==> config.mk <==
export PLATFORM = asap7
export DESIGN_NAME = bsg_mul_comp42_seq
export DESIGN_NICKNAME = d
export VERILOG_FILES = /design/src/rtl/bsg_mul_comp42_seq.sv
export SDC_FILE = /design/constraint.sdc
export NUM_CORES = 1
export LEC_CHECK = 0
export BUFFER_PORTS_ARGS = -buffer_cell BUFx2_ASAP7_75t_R
export CORE_MARGIN = 2
export CORE_UTILIZATION = 40
export CORNER = TC
export DETAILED_ROUTE_END_ITERATION = 10
export HOLD_SLACK_MARGIN = 5.0
export SETUP_SLACK_MARGIN = 20.0
export SYNTH_ARGS = -nofsm -noshare
export SYNTH_HDL_FRONTEND = slang
export SYNTH_HIERARCHICAL = 1
export SYNTH_MINIMUM_KEEP_SIZE = 0
export SYNTH_SLANG_ARGS = --single-unit
==> constraint.sdc <==
# times in ps, capacitances in fF
create_clock -name clk_i -period 509 [get_ports clk_i]
set_input_delay 101.8 -clock clk_i [delete_from_list [all_inputs] [get_ports clk_i]]
set_output_delay 101.8 -clock clk_i [all_outputs]
set_load 1 [all_outputs]
==> src/rtl/bsg_mul_comp42_seq.sv <==
// Sequential unsigned multiplier. It retires two multiplier bits per cycle
// through a single 2*width_p-bit carry-save 4:2 compressor. A final
// carry-propagate add resolves the redundant sum/carry pair into the product.
// A valid/ready handshake accepts operands. A valid/yumi handshake returns
// the product.

// Carry-save 4:2 compressor built from two chained 3:2 rows. The carry
// output is returned already shifted to its true weight. Carries out of the
// top column are dropped, so the result is exact modulo 2^w.
module bsg_mul_comp42_seq_comp42 #(
  parameter int w = 32
) (
  input  logic [w-1:0] x0,
  input  logic [w-1:0] x1,
  input  logic [w-1:0] x2,
  input  logic [w-1:0] x3,
  output logic [w-1:0] sum,
  output logic [w-1:0] carry
);

  logic [w-1:0] s1;     // first-row sum
  logic [w-2:0] cout;   // first-row carries, top column dropped
  logic [w-1:0] cin;    // first-row carries at their true weight
  logic [w-2:0] c2;     // second-row carries, top column dropped

  assign s1    = x0 ^ x1 ^ x2;
  assign cout  = (x0[w-2:0] & x1[w-2:0])
               | (x0[w-2:0] & x2[w-2:0])
               | (x1[w-2:0] & x2[w-2:0]);
  assign cin   = {cout, 1'b0};
  assign sum   = s1 ^ x3 ^ cin;
  assign c2    = (s1[w-2:0] & x3[w-2:0])
               | (s1[w-2:0] & cin[w-2:0])
               | (x3[w-2:0] & cin[w-2:0]);
  assign carry = {c2, 1'b0};

endmodule

module bsg_mul_comp42_seq #(
  parameter int width_p     = 16,  // operand width; even, 4..64
  parameter int early_out_p = 1    // 1: stop once the remaining multiplier bits are zero
) (
  input  logic                   clk_i,
  input  logic                   reset_n_i,
  input  logic                   v_i,
  input  logic [width_p-1:0]     a_i,
  input  logic [width_p-1:0]     b_i,
  output logic                   ready_o,
  output logic                   v_o,
  output logic [2*width_p-1:0]   p_o,
  input  logic                   yumi_i
);

  localparam int half_lp = width_p / 2;        // number of bit pairs
  localparam int kw_lp   = $clog2(half_lp);    // pair-counter width
  localparam int pw_lp   = 2 * width_p;        // product width

  typedef enum logic [1:0] {
    IDLE  = 2'd0,
    BUSY  = 2'd1,
    FINAL = 2'd2,
    DONE  = 2'd3
  } state_e;

  state_e             state_r, state_n;

  logic [width_p-1:0] a_r;        // latched multiplicand
  logic [width_p-1:0] b_r;        // latched multiplier
  logic [pw_lp-1:0]   sum_r;      // carry-save sum accumulator
  logic [pw_lp-1:0]   carry_r;    // carry-save carry accumulator
  logic [pw_lp-1:0]   prod_r;     // resolved product
  logic [kw_lp-1:0]   k_r;        // index of the bit pair being retired

  // Bit positions of the current pair, b[2k] and b[2k+1].
  logic [kw_lp:0]     idx0, idx1;
  // First multiplier bit above the pair being retired: 2k+2.
  logic [kw_lp+1:0]   shamt;

  logic [pw_lp-1:0]   pp0, pp1;
  logic [pw_lp-1:0]   comp_sum, comp_carry;

  logic               last_pair;
  logic               early_done;
  logic               step_done;

  assign idx0  = {k_r, 1'b0};
  assign idx1  = {k_r, 1'b1};
  assign shamt = {1'b0, k_r, 1'b0} + (kw_lp+2)'(2);

  // Partial products for the current pair, aligned to bits 2k and 2k+1.
  assign pp0 = {{width_p{1'b0}}, a_r & {width_p{b_r[idx0]}}} << idx0;
  assign pp1 = {{(width_p-1){1'b0}}, a_r & {width_p{b_r[idx1]}}, 1'b0} << idx0;

  bsg_mul_comp42_seq_comp42 #(
    .w (pw_lp)
  ) comp (
    .x0    (sum_r),
    .x1    (carry_r),
    .x2    (pp0),
    .x3    (pp1),
    .sum   (comp_sum),
    .carry (comp_carry)
  );

  // The step in flight is the last one when it retires the top pair. With
  // early out, it is also the last one when no multiplier bit above the
  // pair is set. Shifting by width_p for the top pair yields zero, which
  // agrees with last_pair.
  assign last_pair  = (k_r == kw_lp'(half_lp - 1));
  assign early_done = (early_out_p != 0) && ((b_r >> shamt) == '0);
  assign step_done  = last_pair || early_done;

  // State register.
  // NOTE: sequential state uses non-blocking assignments so every register
  // samples pre-edge values regardless of block ordering.
  always_ff @(posedge clk_i or negedge reset_n_i) begin
    if (!reset_n_i) begin
      state_r <= IDLE;
    end else begin
      state_r <= state_n;
    end
  end

  // Next-state logic for the accept / iterate / resolve / hand-off sequence.
  // NOTE: state_n gets a default before the case, so no path leaves it
  // unassigned and no latch is inferred.
  always_comb begin
    state_n = state_r;
    case (state_r)
      IDLE:    if (v_i)       state_n = BUSY;
      BUSY:    if (step_done) state_n = FINAL;
      FINAL:                  state_n = DONE;
      DONE:    if (yumi_i)    state_n = IDLE;
      default:                state_n = IDLE;
    endcase
  end

  // Datapath: capture operands, iterate the compressor, then resolve.
  // NOTE: all datapath registers are reset, not only the control state. A
  // reset taken mid-operation therefore cannot leave a stale partial result
  // that later reaches p_o.
  always_ff @(posedge clk_i or negedge reset_n_i) begin
    if (!reset_n_i) begin
      a_r     <= '0;
      b_r     <= '0;
      sum_r   <= '0;
      carry_r <= '0;
      prod_r  <= '0;
      k_r     <= '0;
    end else begin
      case (state_r)
        IDLE: begin
          if (v_i) begin
            a_r     <= a_i;
            b_r     <= b_i;
            sum_r   <= '0;
            carry_r <= '0;
            k_r     <= '0;
          end
        end
        BUSY: begin
          sum_r   <= comp_sum;
          carry_r <= comp_carry;
          k_r     <= k_r + kw_lp'(1);
        end
        FINAL: begin
          // The product fits in pw_lp bits, so the add's carry-out is dropped.
          prod_r <= sum_r + carry_r;
        end
        default: begin
          // DONE holds the product steady until the consumer takes it.
        end
      endcase
    end
  end

  assign ready_o = (state_r == IDLE);
  assign v_o     = (state_r == DONE);
  assign p_o     = v_o ? prod_r : '0;

endmodule

## Word-level counts from Yosys, hierarchy flattened

Index checks and enable logic that the tools add are counted.

| word-level totals | value |
|---|---|
| register bits after elaboration | 133 |
| input bits | 36 |
| output and inout port bits | 34 |
| word-level logic and storage cells | 59 |

| cells by class | value |
|---|---|
| add/subtract/negate cells | 3 |
| order comparisons | 2 |
| equality and inequality tests | 7 |
| shift operators | 3 |
| mux-type cells | 14 |
| bitwise logic cells | 16 |
| reductions and logical operators | 7 |

Operators by type and width:

| operator | number |
|---|---|
| $and 31x31->31 | 6 |
| $pmux 32 s2 | 2 |
| $xor 32x32->32 | 4 |
| $or 31x31->31 | 4 |
| $mux 32 | 2 |
| $add 32x32->32 | 1 |
| $and 16x16->16 | 2 |
| $shl 16x4->32 | 1 |
| $shl 17x4->32 | 1 |
| $logic_not 16->1 | 1 |
| $shr 16x5->16 | 1 |
| $lt 4x5->1 const B | 2 |
| $pmux 2 s4 | 1 |
| $bmux 1 s3 | 2 |
| $mux 2 | 3 |
| $pmux 3 s2 | 1 |
| $add 4x2->5 const B | 1 |
| $eq 2x2->1 const B | 2 |
| $ne 2x2->1 const B | 2 |
| $reduce_and 2->1 | 2 |
| $add 3x1->3 const B | 1 |
| $eq 3x3->1 const B | 1 |
| $mux 3 | 1 |
| $reduce_and 3->1 | 1 |
| other kinds (6) | 7 |

## Depth between registers and ports, before layout

Gate-level depths: netlist of the first run.

| depth | value |
|---|---|
| depth in word-level cells | 11 |
| gate-level depth with buffers | 14 |
| gate-level depth less buffers | 12 |

## Modules after synthesis

The synthesis of the first run kept the hierarchy.

Modules (own cells, without submodules):

| module | instances | cells an instance | area each (µm²) | seq. area each (µm²) |
|---|---|---|---|---|
| bsg_mul_comp42_seq | 1 | 1,083 | 141.834 | 50.418 |
| bsg_mul_comp42_seq_comp42 | 1 | 246 | 21.258 | 0.000 |

## Least setup slack after synthesis of the first run

Ideal clock, no wire load.

| path | value |
|---|---|
| path kind | reg2reg |
| start point | register k_r[1] |
| end point | register sum_r[4] |
| setup time | 21.7 ps |
| arrival time | 438.1 ps |
| required time | 487.3 ps |
| slack | 49.2 ps |
| stages on the path, launching flop included | 15 |
| buffers on the path | 3 |
| period minus slack after synthesis | 459.8 ps |
| cell sequence | DFFASRHQNx1 -> BUFx3 -> INVx3 -> OA211x2 -> OR3x1 -> OA21x2 -> BUFx2 -> BUFx2 -> AO32x1 -> AND2x2 -> INVx1 -> FAx1 -> INVx1 -> FAx1 -> AO32x1 |

| between the ends | value |
|---|---|
| elaborated cells between the ends (all ways) | 16 |
| those cells by class | shift (2); mux (5); bitwise (9) |

RTL lines:

| item | RTL line | text |
|---|---|---|
| start: declaration | 72 | `logic [kw_lp-1:0] k_r;` |
| start signal: assignment | 164 | `k_r <= k_r + kw_lp'(1);` |
| $bmux 1 s3 | 91 | `assign pp0 = {{width_p{1'b0}}, a_r & {width_p{b_r[idx0]}}} << idx0;` |
| $mux 1 (not written as such) | 91 |  |
| $and 16x16->16 | 91 |  |
| $shl 16x4->32 * | 91 |  |
| named net pp0[4] | 79 | `logic [pw_lp-1:0] pp0, pp1;` |
| $xor 32x32->32 * | 26 | `assign s1 = x0 ^ x1 ^ x2;` |
| $xor 32x32->32 * (2 in series) | 31 | `assign sum = s1 ^ x3 ^ cin;` |
| named net comp_sum[4] | 80 | `logic [pw_lp-1:0] comp_sum, comp_carry;` |
| $pmux 32 s2 * | 151 | `case (state_r)` |
| end signal: assignment | 162 | `sum_r <= comp_sum;` |
| end: declaration | 69 | `logic [pw_lp-1:0] sum_r;` |

The timed path passes the listed nets; every way through them passes the cells marked *. The select of a mux whose other input is x is not followed.
A chain may end at the register's enable or synchronous reset.

## Worst setup path in the final report of the first run

| path | value |
|---|---|
| start point | register k_r[0] |
| end point | register sum_r[8] |

Same word-level chain as after synthesis.

==> results of run 1 <==
## routing by layer
metal  routed length [um]  vias up
M7                      3        -
M6                      0        2
M5                     72        2
M4                    353       63
M3                   1710      650
M2                   1460     6802
M1                      -     4477
## cells in the final DEF (no fill, tap or decap), types with 62 or more instances in the layout
| cell type | n |
|---|---|
| AO21x1 | 84 |
| BUFx2 | 69 |
| NAND2x1 | 77 |
| OA21x2 | 67 |
| TIEHIx1 | 133 |
| INVx1 | 283 |
| FAx1 | 62 |
| DFFASRHQNx1 | 133 |
| NOR2x1 | 86 |
| AO32x1 | 80 |
## what timing repair did
action,CTS,global route
hold endpoints to repair,0,0
gates cloned,0,3
setup endpoints to repair,20,20
setup buffers,3,0
## cells by family (layout without fill, tap and decap cells)
| kind of cell | count (synthesis) | after routing | share of synthesized area [%] |
|---|---|---|---|
| compound gates | 324 | 327 | 22.3 |
| xor+xnor | 61 | 61 | 6.03 |
| fa+ha+maj | 81 | 81 | 9.29 |
| buf+inv | 359 | 408 | 11.1 |
| flops | 133 | 133 | 30.9 |
| other cells | 3 | 139 | 0.0805 |
| simple gates | 368 | 368 | 20.3 |
## state kept, by name, summed over array words and instances, names as in the netlist
name,count
prod_r,32
state_r,2
sum_r,32
a_r,16
k_r,3
b_r,16
carry_r,32
## stage by stage
step                area [sq um]  setup slack [ps]
floorplan                    169              49.2
global placement             175              14.2
detailed placement           175              1.44
CTS                          180              20.0
global route                 180              20.8
finish                       180              37.4
## Yosys cell counts, drive strengths merged, types with 4 or more instances
library cell  count
OAI22             4
AND5              6
NAND2            77
OR2              30
FA               62
AOI211            6
AND3             50
AOI21            11
OAI21            16
OA211            31
AO21             85
MAJ              19
DFFASRHQN       133
BUF              75
AO221             8
AND4             26
XNOR2            32
AO211             4
OR4               9
OA31              4
AND2             56
OA21             64
INV             284
XOR2             29
OR3              24
AO32             80
NOR2             86
AOI22             4
## area by class of cell
class	instances	share of cell area, %
clock inverter	14	0.713
tap	148	2.40
clock buffer	18	1.91
timing repair buffer	92	4.03
tie	139	3.38
inverter	284	6.92
multi-input combinational	837	52.7
sequential	133	28.0
## worst paths after layout
path                            from         end  cells after the start
max reg2reg                   k_r[0]    sum_r[8]                     13
min in group clk_i            yumi_i  state_r[1]                      2
max                           k_r[0]    sum_r[8]                     13
max in group asynchronous  reset_n_i  prod_r[25]                      2
min reg2reg                prod_r[1]   prod_r[1]                      1
min                        reset_n_i     b_r[12]                      1
## power by group through the flow
stage | Clock (mW) | Combinational (mW) | Sequential [mW]
floorplan | 0 | 1.85 | 0.648
global placement | 0 | 2.01 | 0.685
detailed placement | 0 | 2.03 | 0.687
CTS | 0.302 | 2.05 | 0.675
global route | 0.313 | 2.17 | 0.688
finish | 0.298 | 2.06 | 0.675
==> summary.md, run 1 <==
| Metric | Value |
|---|---|
| Outcome | complete, no violations |
| Buf/Inv on CP | 3 |
| DRC errors left | 0 |
| Switching power | 1.39 mW |
| RSZ-0062 raised after global routing | false |
| Htree depth | 4 |
| Clock skew | 6.24 ps |
| CTS tree | done |
| Post-CTS Hold Buffers | 0 |
| Register area | roughly 50 sq um |
| Netlist area before placement | 163 sq um |
| Clock Tree Buf Depth | 2 |
| Core area | 401 sq um |
| Vias in the first global route | 10,848 |
| Main synth FF type | DFFASRHQNx1 |
| YS warnings | 33 |
| Final hold violation count | 0 |
| Fin. max-slew vios | 0 |
| Worst hold path type | in -> async |
| Total CTS buffers | 17 |
| Final net count | 1,602 |
| Async SR Flop Fraction | 100% |
| Reg power frac | between 20% and 30% |
| Die extent in x | 24.2 um |
| First-pass GRT wire length | 5610 um |
| Number of clock sinks | between 100 and 150 |
| Die height | 24.2 um |
| Largest net degree at the start of global routing | 72 |
| Final Wtd Congestion | 0.600 |
| Slew HR | about 32% |
| Synth unique cells | 42 |
| Setup crit end kind | register |
| Root Driver | BUFx4 |
| Overflow after GRT | 0 |
| Worst Setup Path Type | reg -> reg |
| Max_cap viols | 0 |
| Clock-pin slew on the worst setup and hold paths | 18 ps |
| Area contributors post-synth | DFFASRHQNx1, FAx1, INVx1, AO32x1, NOR2x1 |
| Global route hottest layer | M2 |
| Setup slack, reg-to-reg | 37 ps |
| Synth Register Bits | between 100 and 150 |
| Slowest cell on crit path | DFFASRHQNx1 |
| Post-synth top area share | a little under a third |
| Die ar. | 585 sq um |
| Comb pwr share | 68.0% |
| Final core utilization | roughly 45% |
| HPWL after DPL | 2750 um |
| Finished Layout Cells | 1,665 |
| Crit path max-delay family | compound AO/OA/AOI/OAI gates |
| Vias | 11,996 |
| Tot GR Track Use | 7.33% |
| Clock insertion delay at the later pin of the skew report | between 80 and 90 ps |
| Pwr Density | 16,900 nW/um^2 |
| Post-synthesis sequential area ratio | 30.9% |
| Switching share of total power | between 40% and 50% |
| Fmax | 2120 MHz |
| Post-route setup TNS | 0 ps |
| M3 usage | about 14% |
| Final ANT Viol Nets | 0 |
| Placed insts | around 1,600 |
| Total power | 3.04 mW |
| Area growth, synth to finish | 10.4% |
| Fill count | around 2,200 |
| Row cnt | 74 |
| Post-CTS sizing | 0 |
| Drt first pass iters | 4 |
| Syn_area_per_cell | 0.123 sq um |
| Critical path peak fanout | 14 |
| # port buffers | 69 |
| # IOs | 70 |
| Worst-margin pin slew | between 200 and 250 ps |
| M4 usage | 2.26% |
| Worst Path Required | 577 ps |
| Routed WL | ~3600 um |
| CP arrival | 540 ps |
| Final Setup Violations | 0 |
| Avg WL per Cell | 2.16 um |
| Final period util | 92.7% |
| Synth area leader | DFFASRHQNx1 |
| Internal | 1.65 mW |
| Leak | around 120 nW |
| Startpoint Class | register |
| Multi-input logic area | 94.8 sq um |
| Min Hold Slack | 19.9 ps |
| Syn Inst Count | 1,329 |
| Part of the power in the clock network | 9.8% |
| Starting Density | 40.6% |
| Share of cells above drive strength 1 | 26.2% |
| Max incr delay on CP | 65 ps |
| M2 Usage GRT | between 10% and 20% |
| Peak VDD IR | 0.00458 V |
| DR vias/cell | 7.20 |
| Antenna Cells | 0 |
| Crit path time final | 472 ps |
| Drt first-iter violations | about 510 |
| Critical path cell sequence | BUFx3 > NAND2x1 > OA211x2 > OR3x1 > OA21x2 > AND3x1 > OR2x2 > AO32x1 > INVx1 > FAx1 > INVx1 > FAx1 > AO32x1 |
Note: power is estimated with default switching activity, not from simulation.
==> run 2: changes to the inputs <==
PLACE_DENSITY_LB_ADDON = 0.3   (was default)
clock period = 470 ps   (was 509 ps; I/O delays follow)
==> run 2 against run 1 <==
- the flow now finishes with violations (setup timing)
- sequential cell count unchanged
- register-to-register slack got worse by 39 ps
- power increased by 10%
- first-iteration DRC count decreased by 18%
- combinational power increased by 11%
- sequential power increased by 8.0%
- maximum frequency about the same
- routed wire length decreased by 2.0%
- critical path type unchanged
==> summary.md, run 2 (synthesized netlist as in run 1, its figures left out) <==
| Metric | Value |
|---|---|
| RSZ-0062 raised after global routing | true (was false) |
| Final ANT Viol Nets | 0 (unchanged) |
| Peak VDD IR | 0.00574 V (was 0.00458 V) |
| Internal | 1.83 mW (was 1.65 mW) |
| Core area | 401 sq um (unchanged) |
| Clock-pin slew on the worst setup and hold paths | 17 ps (was 18 ps) |
| Pwr Density | 18,400 nW/um^2 (was 16,900 nW/um^2) |
| Final hold violation count | 0 (unchanged) |
| HPWL after DPL | 2700 um (was 2750 um) |
| DRT M2 WL | 1420 um (was 1460 um) |
| Setup slack, reg-to-reg | -1 ps (was 37 ps) |
| Fin worst setup slack | -1.29 ps (was 37.4 ps) |
| Violations in the final reports | setup timing |
| Worst Path Required | 537 ps (was 577 ps) |
| Slew HR | 33.0% (was 32.2%) |
| Most common cell after layout, fill and taps aside | INVx1 (unchanged) |
| Die height | 24.2 um (unchanged) |
| Comb pwr share | 68.3% (was 68.0%) |
| Die ar. | 585 sq um (unchanged) |
| Row cnt | 74 (unchanged) |
| Final core utilization | 45.2% (was 44.9%) |
| M4 wire len | 363 um (was 353 um) |
| Die extent in x | 24.2 um (unchanged) |
| Avg WL per Cell | 2.11 um (was 2.16 um) |
| CP arrival | 538 ps (was 540 ps) |
| Multi-input logic area | 94.8 sq um (about the same) |
| Total power | 3.34 mW (was 3.04 mW) |
| Register area | 50.4 sq um (unchanged) |
| Worst-margin pin slew | 215 ps (was 217 ps) |
| First-pass GRT wire length | 5620 um (was 5610 um) |
| Drt first-iter violations | 419 (was 508) |
| Largest regs | carry_r x32, prod_r x32, sum_r x32 (unchanged) |
| Area growth, synth to finish | 11.3% (was 10.4%) |
| Worst hold path type | in -> reg (was in -> async) |
| Share of cells above drive strength 1 | 27.1% (was 26.2%) |
| Htree depth | 4 (unchanged) |
| Leak | 126 nW (was 124 nW) |
| Clock Tree Buf Depth | 2 (unchanged) |
| Vias | 12,007 (was 11,996) |
| Setup crit end kind | register (unchanged) |
| Number of clock sinks | 133 (unchanged) |
| Reg power frac | 21.8% (was 22.2%) |
| Part of the power in the clock network | 9.8% (about the same) |
| CTS tree | done (unchanged) |
| Final period util | 100% (was 92.7%) |
| Final Wtd Congestion | 0.594 (was 0.600) |
| Total CTS buffers | 17 (unchanged) |
| DR vias/cell | 7.17 (was 7.20) |
| Critical path peak fanout | 7 (was 14) |
| Overflow after GRT | 0 (unchanged) |
| # IOs | 70 (unchanged) |
| Switching share of total power | 45.2% (was 45.7%) |
| Startpoint Class | register (unchanged) |
| Worst Setup Path Type | reg -> reg (unchanged) |
| Fmax | 2120 MHz (about the same) |
| Post-CTS Hold Buffers | 0 (unchanged) |
| Root Driver | BUFx4 (unchanged) |
| Outcome | complete, but fails checks (was complete, no violations) |
| Drt first pass iters | 4 (unchanged) |
| Max_cap viols | 0 (unchanged) |
| Switching power | 1.51 mW (was 1.39 mW) |
| Final Setup Violations | 1 (was 0) |
| Clock insertion delay at the later pin of the skew report | 88 ps (was 89 ps) |
| Postcts setup bufs | 0 (was 3) |
| Tot GR Track Use | 7.30% (was 7.33%) |
| Fill count | 2,143 (was 2,159) |
| Largest net degree at the start of global routing | 74 (was 72) |
| Clock skew | 5.96 ps (was 6.24 ps) |
| Fin. max-slew vios | 0 (unchanged) |
| Final net count | 1,611 (was 1,602) |
| Most frequent cells in the layout | INVx1, DFFASRHQNx1, TIEHIx1 (unchanged) |
| Antenna Cells | 0 (unchanged) |
| Detailed-routed wire length on M3 | 1690 um (was 1710 um) |
| Starting Density | 40.6% (unchanged) |
| Routed WL | 3530 um (was 3600 um) |
| Crit path time final | 471 ps (was 472 ps) |
| DRC errors left | 0 (unchanged) |
| Vias in the first global route | 10,769 (was 10,848) |
| # port buffers | 69 (unchanged) |
run 2: changes by cell type in the layout (fill, tap and decap cells not counted):
cell | before | now
INVx3 | 6 | 3
BUFx8 | 0 | 1
BUFx3 | 20 | 27
INVx6 | 3 | 4
INVx5 | 3 | 2
AND2x2 | 56 | 53
OA21x2 | 67 | 65
INVx2 | 0 | 8
BUFx6f | 3 | 7
AND2x4 | 0 | 3
INVx1 | 283 | 275
INVx4 | 3 | 5
run 2: path summary, 6_finish.rpt:
kind                         endpoint  cells past startpoint       start
max in group asynchronous   sum_r[17]                      2   reset_n_i
min                        state_r[1]                      2      yumi_i
min reg2reg                prod_r[11]                      1  prod_r[11]
max                          sum_r[9]                     13      k_r[0]
min in group asynchronous     b_r[13]                      1   reset_n_i
max reg2reg                  sum_r[9]                     13      k_r[0]
run 2: power groups by stage:
stage | sequential, mW | clock [mW] | combinational, mW
finish | 0.729 | 0.329 | 2.28
global route | 0.743 | 0.344 | 2.40
CTS | 0.731 | 0.333 | 2.29
detailed placement | 0.738 | 0 | 2.25
global placement | 0.735 | 0 | 2.23
floorplan | 0.702 | 0 | 2.02
run 2: metal layers:
metal  GRT usage, %  part of all wire [%]  vias up
M1                -                     -     4494
M2             18.2                    40     6737
M3             13.8                    48      719
M4             2.41                    10       55
M5             1.34                   1.5        2
M6                0                     0        0
M7                0                     0        -
run 2: cell type report:
cell class | count | area share (%)
flip-flops and latches | 133 | 27.8
multi-input cells | 835 | 52.2
repair buffers | 103 | 4.65
well taps | 148 | 2.38
clock buffers | 19 | 1.99
inverters | 284 | 6.93
tie cells | 139 | 3.35
clock inverters | 13 | 0.683
run 2: timing repair:
item | CTS | global route
resized for setup | 11 | 3
endpoints found under the setup margin | 30 | 44
cloned | 3 | 0
pin swaps | 10 | 12
run 2: critical path, cell delays in order, from the launching register on:
cell and delay (ps):
DFFASRHQNx1 80, INVx1 22, OA211x2 42, AO21x1 26, OA21x2 35, BUFx3 27
AND3x1 20, OR2x2 23, AO32x1 32, INVx2 12, FAx1 43, INVx1 19
FAx1 39, AO32x1 28
run 2: metrics by stage:
step | hold slack [ps] | area, sq um | TNS (ps) | std cells | worst slack (ps)
2_1_floorplan | 58.3 | 169 | 0 | 1465 | 20.1
4_1_cts | 14.7 | 181 | 0 | 1674 | 1.83
3_5_place_dp | 60.5 | 176 | -2.23 | 1639 | -0.849
5_1_grt | 11.9 | 181 | -166 | 1674 | -18.0
3_3_place_gp | 60.2 | 176 | 0 | 1639 | 6.59
6_report | 19.2 | 181 | -1.29 | 1674 | -1.29
